`config.mk`:
```
export PLATFORM = asap7
export DESIGN_NAME = morse_tx_ctrl_flat
export DESIGN_NICKNAME = d
export VERILOG_FILES = /design/src/rtl/morse_pkg.sv /design/src/rtl/morse_tx_ctrl_if.sv /design/src/rtl/morse_rr_arbiter.sv /design/src/rtl/morse_tx_ctrl.sv /design/src/flat_wrapper.sv
export SDC_FILE = /design/constraint.sdc
export NUM_CORES = 1
export LEC_CHECK = 0
export BUFFER_PORTS_ARGS = -buffer_cell BUFx2_ASAP7_75t_R
export CAP_MARGIN = 20
export CORE_ASPECT_RATIO = 0.9
export CORE_MARGIN = 1.5
export CORE_UTILIZATION = 45
export CORNER = TC
export DETAILED_ROUTE_END_ITERATION = 12
export GPL_ROUTABILITY_DRIVEN = 1
export PLACE_DENSITY = 0.68
export SETUP_SLACK_MARGIN = 30.0
export SLEW_MARGIN = 25
export SYNTH_ARGS = -nofsm -noshare
export SYNTH_HDL_FRONTEND = slang
export SYNTH_SLANG_ARGS = --single-unit
```
`constraint.sdc`:
```
# times in ps, capacitances in fF
create_clock -name i_clk -period 320 [get_ports i_clk]
set_input_delay 64 -clock i_clk [delete_from_list [all_inputs] [get_ports i_clk]]
set_output_delay 64 -clock i_clk [all_outputs]
set_load 3 [all_outputs]
```
`src/rtl/morse_pkg.sv`:
```
// morse_pkg: Morse timing unit multiples and controller state encoding.
package morse_pkg;
  localparam int DOT_UNITS        = 1;
  localparam int DASH_UNITS       = 3;
  localparam int SYM_GAP_UNITS    = 1;
  localparam int CHAR_GAP_UNITS   = 3;
  localparam int WORD_EXTRA_UNITS = 4;
  typedef enum logic [2:0] {IDLE, MARK, SYM_GAP, CHAR_GAP, WORD_GAP} state_e;
endpackage

```
`src/rtl/morse_tx_ctrl_if.sv`:
```
// morse_tx_ctrl_if: per-requester character handshake bundle.
interface morse_tx_ctrl_if #(
  parameter int N_REQ   = 2,
  parameter int MAX_SYM = 6
);
  localparam int LW = $clog2(MAX_SYM + 1);
  logic [N_REQ-1:0]         i_req_valid;
  logic [N_REQ-1:0]         o_req_ready;
  logic [N_REQ*LW-1:0]      i_req_len;
  logic [N_REQ*MAX_SYM-1:0] i_req_code;
  modport master (output i_req_valid, i_req_len, i_req_code, input o_req_ready);
  modport slave  (input i_req_valid, i_req_len, i_req_code, output o_req_ready);
endinterface

```
`src/rtl/morse_rr_arbiter.sv`:
```
// morse_rr_arbiter: round-robin grant starting after the last accepted index.
module morse_rr_arbiter #(
  parameter int N_REQ = 2
) (
  input  logic                     i_clk,
  input  logic                     i_rst,
  input  logic [N_REQ-1:0]         i_valid,
  input  logic                     i_accept,
  output logic [N_REQ-1:0]         o_grant,
  output logic [$clog2(N_REQ)-1:0] o_idx
);
  localparam int IW = $clog2(N_REQ);
  logic [IW-1:0] last_q, last_d;
  logic hit;
  always_comb begin
    o_grant = '0;
    o_idx   = '0;
    hit     = 1'b0;
    for (int i = 1; i <= N_REQ; i++) begin
      if (!hit && i_valid[(int'(last_q) + i) % N_REQ]) begin
        hit = 1'b1;
        o_grant[(int'(last_q) + i) % N_REQ] = 1'b1;
        o_idx = IW'((int'(last_q) + i) % N_REQ);
      end
    end
    last_d = i_accept ? o_idx : last_q;
  end
  // Resetting to the last index makes requester 0 the first candidate.
  always_ff @(posedge i_clk or negedge i_rst)
    if (!i_rst) last_q <= IW'(N_REQ - 1);
    else        last_q <= last_d;
endmodule

```
`src/rtl/morse_tx_ctrl.sv`:
```
// morse_tx_ctrl: arbitrates requesters and keys granted characters onto the
// Morse line with dot/dash/symbol/character/word unit timing.
module morse_tx_ctrl
  import morse_pkg::*;
#(
  parameter int UNIT_CYCLES = 4,
  parameter int MAX_SYM     = 6,
  parameter int N_REQ       = 2
) (
  input  logic                     i_clk,
  input  logic                     i_rst,
  morse_tx_ctrl_if.slave           req,
  output logic                     o_data_morse,
  output logic                     o_busy,
  output logic [$clog2(N_REQ)-1:0] o_grant_id
);
  localparam int LW = $clog2(MAX_SYM + 1);
  localparam int UW = $clog2(4 * UNIT_CYCLES);
  localparam int GW = $clog2(N_REQ);
  localparam logic [UW-1:0] DOT_L  = UW'(DOT_UNITS * UNIT_CYCLES - 1);
  localparam logic [UW-1:0] DASH_L = UW'(DASH_UNITS * UNIT_CYCLES - 1);
  localparam logic [UW-1:0] SGAP_L = UW'(SYM_GAP_UNITS * UNIT_CYCLES - 1);
  localparam logic [UW-1:0] CGAP_L = UW'(CHAR_GAP_UNITS * UNIT_CYCLES - 1);
  localparam logic [UW-1:0] WGAP_L = UW'(WORD_EXTRA_UNITS * UNIT_CYCLES - 1);

  state_e               state_q, state_d;
  logic [UW-1:0]        unit_q, unit_d;
  logic [LW-1:0]        sym_q, sym_d, len_in, len_c;
  logic [MAX_SYM-1:0]   code_q, code_d, code_in;
  logic                 data_q, data_d;
  logic [GW-1:0]        grant_q, grant_d, idx;
  logic [N_REQ-1:0]     gnt;
  logic                 accept;

  morse_rr_arbiter #(.N_REQ(N_REQ)) u_arb (
    .i_clk    (i_clk),
    .i_rst    (i_rst),
    .i_valid  (req.i_req_valid),
    .i_accept (accept),
    .o_grant  (gnt),
    .o_idx    (idx)
  );

  assign req.o_req_ready = (state_q == IDLE) ? gnt : '0;
  assign accept  = (state_q == IDLE) && (|gnt);
  assign len_in  = req.i_req_len[int'(idx) * LW +: LW];
  assign code_in = req.i_req_code[int'(idx) * MAX_SYM +: MAX_SYM];
  assign len_c   = (int'(len_in) > MAX_SYM) ? LW'(MAX_SYM) : len_in;

  // Unit counter is loaded on each state entry and the state exits when it hits zero.
  always_comb begin
    state_d = state_q;
    unit_d  = unit_q;
    sym_d   = sym_q;
    code_d  = code_q;
    grant_d = grant_q;
    if (state_q == IDLE) begin
      if (accept) begin
        grant_d = idx;
        code_d  = code_in;
        sym_d   = len_c;
        state_d = (len_c == '0) ? WORD_GAP : MARK;
        unit_d  = (len_c == '0) ? WGAP_L : (code_in[0] ? DASH_L : DOT_L);
      end
    end else if (unit_q != '0) begin
      unit_d = unit_q - UW'(1);
    end else if (state_q == MARK) begin
      sym_d   = sym_q - LW'(1);
      code_d  = code_q >> 1;
      state_d = (sym_q == LW'(1)) ? CHAR_GAP : SYM_GAP;
      unit_d  = (sym_q == LW'(1)) ? CGAP_L : SGAP_L;
    end else if (state_q == SYM_GAP) begin
      state_d = MARK;
      unit_d  = code_q[0] ? DASH_L : DOT_L;
    end else begin
      state_d = IDLE;
    end
    data_d = (state_d == MARK);
  end

  always_ff @(posedge i_clk or negedge i_rst)
    if (!i_rst) begin
      state_q <= IDLE;
      unit_q  <= '0;
      sym_q   <= '0;
      code_q  <= '0;
      data_q  <= 1'b0;
      grant_q <= '0;
    end else begin
      state_q <= state_d;
      unit_q  <= unit_d;
      sym_q   <= sym_d;
      code_q  <= code_d;
      data_q  <= data_d;
      grant_q <= grant_d;
    end

  assign o_data_morse = data_q;
  assign o_busy       = (state_q != IDLE);
  assign o_grant_id   = grant_q;
endmodule

```
`src/flat_wrapper.sv`:
```
// flat-port wrapper written by rule: the top's interface ports become plain ports
module morse_tx_ctrl_flat import morse_pkg::*;
#(
  parameter int UNIT_CYCLES = 4,
  parameter int MAX_SYM     = 6,
  parameter int N_REQ       = 2
)
  (i_clk, i_rst, o_data_morse, o_busy, o_grant_id, req_i_req_valid, req_i_req_len, req_i_req_code, req_o_req_ready);
  morse_tx_ctrl_if #(.N_REQ(N_REQ), .MAX_SYM(MAX_SYM)) req_i ();
  input  logic i_clk;
  input  logic i_rst;
  output logic o_data_morse;
  output logic o_busy;
  output logic [$clog2(N_REQ)-1:0] o_grant_id;
  input wire logic [$bits(req_i.i_req_valid)-1:0] req_i_req_valid;
  input wire logic [$bits(req_i.i_req_len)-1:0] req_i_req_len;
  input wire logic [$bits(req_i.i_req_code)-1:0] req_i_req_code;
  output wire logic [$bits(req_i.o_req_ready)-1:0] req_o_req_ready;
  assign req_i.i_req_valid = req_i_req_valid;
  assign req_i.i_req_len = req_i_req_len;
  assign req_i.i_req_code = req_i_req_code;
  assign req_o_req_ready = req_i.o_req_ready;
  morse_tx_ctrl #(.UNIT_CYCLES(UNIT_CYCLES), .MAX_SYM(MAX_SYM), .N_REQ(N_REQ)) u_core (.i_clk(i_clk), .i_rst(i_rst), .req(req_i), .o_data_morse(o_data_morse), .o_busy(o_busy), .o_grant_id(o_grant_id));
endmodule
```
After elaboration in Yosys (flattened, before gate mapping)
Cells that the tools add are included.
{"block": "op_classes", "add_sub_neg": 4, "multipliers": 2, "n_lt_le_gt_ge": 5, "n_eq_ne": 6, "shifts": 2, "mux": 41, "bitwise": 3, "n_reduce_logical": 15}
{"cell": "two-way mux 4 bit", "n": 9}
{"cell": "variable part select 12 x 32 -> 6 bit", "n": 1}
{"cell": "variable part select 6 x 32 -> 3 bit", "n": 1}
{"cell": "two-way mux 3 bit", "n": 10}
{"cell": "two-way mux 6 bit", "n": 4}
{"cell": "two-way mux 1 bit", "n": 13}
{"cell": "equality test 3 x 1 -> 1 bit (second input constant)", "n": 3}
{"cell": "nonzero test 4 bit", "n": 2}
{"cell": "zero test 3 bit", "n": 2}
{"cell": "less-than comparator 2 x 3 -> 1 bit (second input constant)", "n": 2}
{"cell": "multiplier 1 x 2 -> 3 bit (second input constant)", "n": 2}
{"cell": "two-way mux 2 bit", "n": 3}
{"cell": "greater-or-equal comparator 2 x 1 -> 1 bit (second input constant)", "n": 2}
{"cell": "logical AND 1 bit", "n": 4}
{"cell": "AND reduction 2 bit", "n": 2}
{"cell": "subtractor 4 x 1 -> 4 bit (second input constant)", "n": 1}
{"cell": "equality test 3 x 2 -> 1 bit (second input constant)", "n": 1}
{"cell": "> comparator 3 bit (second input constant)", "n": 1}
{"cell": "AND reduction 3 bit", "n": 1}
{"cell": "nonzero test 3 bit", "n": 1}
{"cell": "subtractor 3 x 1 -> 3 bit (second input constant)", "n": 1}
{"cell": "adder 1 bit (second input constant)", "n": 2}
{"cell": "AND 1 bit (first input constant)", "n": 2}
{"cell": "demux 1 bit (select 1 bit)", "n": 2}
{"cell": "other kinds (6)", "n": 6}
{"block": "word_totals", "regBits": 19, "input_bits": 22}

Logic depth before layout (Yosys ltp)
{"block": "depth", "depth_word": 18, "mapped_depth": 6}

By module
From an unflattened synthesis, not the netlist that was laid out.
{"block": "hier_totals", "cells_unflattened": 146, "area_unflattened_um2": 18.779}
{"mod": "morse_tx_ctrl", "instances": 1, "cells_per_inst": 138, "area_per_inst_um2": 17.817, "seq_area_each_um2": 6.823}
{"mod": "morse_rr_arbiter", "instances": 1, "cells_per_inst": 8, "area_per_inst_um2": 0.962, "seq_area_each_um2": 0.379}

Worst setup path after synthesis
OpenSTA, ideal clock, no wires.
{"block": "synth_path", "kind": "flip-flop to output port", "start": "register u_core.state_q[0]", "end": "output req_o_req_ready[1]", "arrival_ps": 204.1, "required_time_ps": 256.0, "path_slack_ps": 51.9, "path_stages_with_launch": 5, "cell_sequence": "DFFASRHQNx1 AND3x2 INVx1 BUFx3 NOR2x1"}
{"block": "synth_between", "elab_chain_len": 2}
{"item": "start, declared", "line_no": "morse_tx_ctrl.sv:26", "text": "state_e state_q, state_d;"}
{"item": "start signal, assigned", "line_no": "morse_tx_ctrl.sv:90", "text": "state_q <= state_d;"}
{"item": "zero test 3 bit", "line_no": "morse_tx_ctrl.sv:44", "text": "assign req.o_req_ready = (state_q == IDLE) ? gnt : '0;"}
{"item": "two-way mux 2 bit", "line_no": "morse_tx_ctrl.sv:44"}
{"item": "end, declared", "line_no": "flat_wrapper.sv:18", "text": "output wire logic [$bits(req_i.o_req_ready)-1:0] req_o_req_ready;"}
Every way passes these cells.

Worst setup path in the final report
{"block": "layout_path", "start": "register u_core.state_q[2]", "end": "output req_o_req_ready[1]"}
Same word-level chain as after synthesis.

==> flow_metrics.tcl <==
set metrics [dict create \
    n_fill_cell 247 \
    maxSlewViolCount 0 \
    crit_path_start_kind "flop" \
    yosys-top-cells-area "DFFASRHQNx1, AO21x1, OA211x2" \
    worstHoldPathType "input port to asynchronous set/reset pin" \
    syn_area_sq_um 18.6 \
    setup_viol 0 \
    port_buffers 26 \
    drc 0 \
    core_sq_um 40.1 \
    path_max_fanout 6 \
    area_growth_pct 24.0 \
    fp.dieW_microns 9.79 \
    dieArea_sq_um 89.1 \
    gp_congestion 0.489 \
    post-route-util_pct 57.7 \
    power.density_mw_per_mm2 18400 \
    reg2reg_depth 5 \
    tns_ps 0 \
    numCtsBuffers 3 \
    nets 218 \
    ant_nets 0 \
    total_power_mw 0.425 \
    drt_iter0_drc 17 \
    initial_core_util_pct 46.5 \
    ys_types 25 \
    synth_flop_cell "DFFASRHQNx1" \
    track_usage_pct 5.67 \
    slew_headroom_pct 72.5 \
    netlist.area_leader.share_pct 38.6 \
    htreeDepth 1 \
    status "finished, final reports clean" \
    dp_hpwl_microns 318 \
    crit_type "flop to output pin" \
    clock_sinks 19 \
    avgSynthCellArea_sq_um 0.130 \
    grt_max_degree 20 \
    grt_pass1_wl_microns 669 \
    ys_top_cells_by_count "AO21x1, INVx1, DFFASRHQNx1, OA211x2" \
    ys_warn_count 1 \
    fmax_mhz 3560 \
    antennaDiodeCount 0 \
    dieHeight_microns 9.11 \
    synth_seq_cells 19 \
    cts_max_path_buffers 2 \
    worstPathRequired_ps 256 \
    wl_per_cell_microns 1.67 \
    arrival_ps 217 \
    fp-row-count 22 \
    routed_wl_microns 399 \
    finalCriticalPeriod_ps 281 \
    fin_crit_sh_pct 87.8 \
    dr.pass1.iters 2 \
    tightest_slew_ps 88.2 \
    rsz0062_at_grt "no" \
    drv_cap 0 \
    peakVddDrop_uv 4680 \
    rrSetupSlack_ps 42 \
    timing.critical_path.to_type "output pin" \
    synth_most_common_cell "AO21x1" \
    gr-total-overflow 0 \
    cts_tree "built" \
    async_flop_share_pct 100 \
    drive_gt1_share_pct 39.0 \
    io_pins 27 \
    skew_ps 3.80 \
    synth_top_cell_by_area "DFFASRHQNx1" \
    ys_seq_area_share_pct 38.6 \
    clk_latency_ps 46 \
    hold_viol 0 \
    r2r-start "u_core.unit_q[1]" \
    grt_pass1_vias 1450 \
    regToRegEndpoint "u_core.o_data_morse" \
    viasPerCell 6.44 \
    vias 1538 \
    hold_ws_ps 22.3 \
    cellLeakagePower_nw 16.0 \
    postCtsHoldBufs 0 \
    cts.clk_slew.worst_paths_ps 34 \
    synth_cells 144 \
    cts_root_buf "BUFx2" \
]
[sequential cells by signal, indices dropped and copies added (netlist names)]
name	count
u_core.unit_q	4
u_core.o_grant_id	1
u_core.sym_q	3
u_core.u_arb.last_q	1
u_core.code_q	6
u_core.o_data_morse	1
u_core.state_q	3
[through the flow]
| step | cell area (sq um) | setup WS, ps | std cells |
|---|---|---|---|
| 5_1_grt | 23.1 | 31.0 | 239 |
| 4_1_cts | 23.1 | 34.0 | 239 |
| 3_3_place_gp | 22.4 | 47.0 | 231 |
| 3_5_place_dp | 22.4 | 42.4 | 231 |
| 2_1_floorplan | 19.4 | 51.9 | 162 |
| 6_report | 23.1 | 39.0 | 239 |
[critical path, cell delays in order, from the launching register on]
cell and delay, ps:
DFFASRHQNx1 67, AND3x2 40, INVx3 17, NOR2x1 19, BUFx2 27
[layout make-up]
class,count,area (sq um),share of cell area (%)
tie,19,0.831,3.59
clock buffer,4,0.292,1.26
multi-input combinational,97,9.91,42.9
sequential,19,7.20,31.1
timing repair buffer,34,2.60,11.2
inverter,22,1.01,4.35
tap,44,1.28,5.55
[cell usage in the layout, fill, tap and decap left out, types with 2 or more instances in the layout]
cell type / n
OR2x2: 7
OA21x2: 3
OAI21x1: 5
AO21x2: 5
NAND2x1: 5
AND3x1: 6
NOR2x1: 4
INVx1: 20
AO21x1: 24
OR3x1: 5
BUFx2: 30
AOI21x1: 7
OA211x2: 16
BUFx3: 8
AOI211x1: 2
DFFASRHQNx1: 19
AND4x2: 2
TIEHIx1: 19
[metal layers]
layer	track usage (%)	wire (microns)	vias to the layer above
M2	12.9	161	841
M1	-	-	592
M7	0	0	-
M6	0	0	0
M4	2.09	42	14
M5	1.73	15	2
M3	10.9	178	89
[power breakdown]
part,internal (mW),switching (mW)
combinational,0.128,0.129
clock,0.0128,0.0219
sequential,0.111,0.0220
total,0.252,0.173
[cells by family after synthesis]
kind of cell,synth area share [%]
compound gates,37.1
buf+inv,7.97
flops,38.6
other cells,0.235
simple gates,16.0
[timing repair]
| action | in CTS | in global routing |
|---|---|---|
| setup buffers | 4 | 0 |
| endpoints found under the hold margin | 0 | 0 |
| endpoints found under the setup margin | 3 | 1 |
| gates resized for setup | 1 | 2 |
[worst max-delay path by stage]
stage	end	startpoint
2_1_floorplan	req_o_req_ready[1]	u_core.state_q[0]
3_3_place_gp	u_core.o_data_morse	req_i_req_valid[0]
3_5_place_dp	u_core.o_data_morse	req_i_req_valid[0]
4_1_cts	req_o_req_ready[1]	u_core.state_q[2]
5_1_grt	req_o_req_ready[1]	u_core.state_q[2]
6_report	req_o_req_ready[1]	u_core.state_q[2]
(Power assumes the default switching activity.)
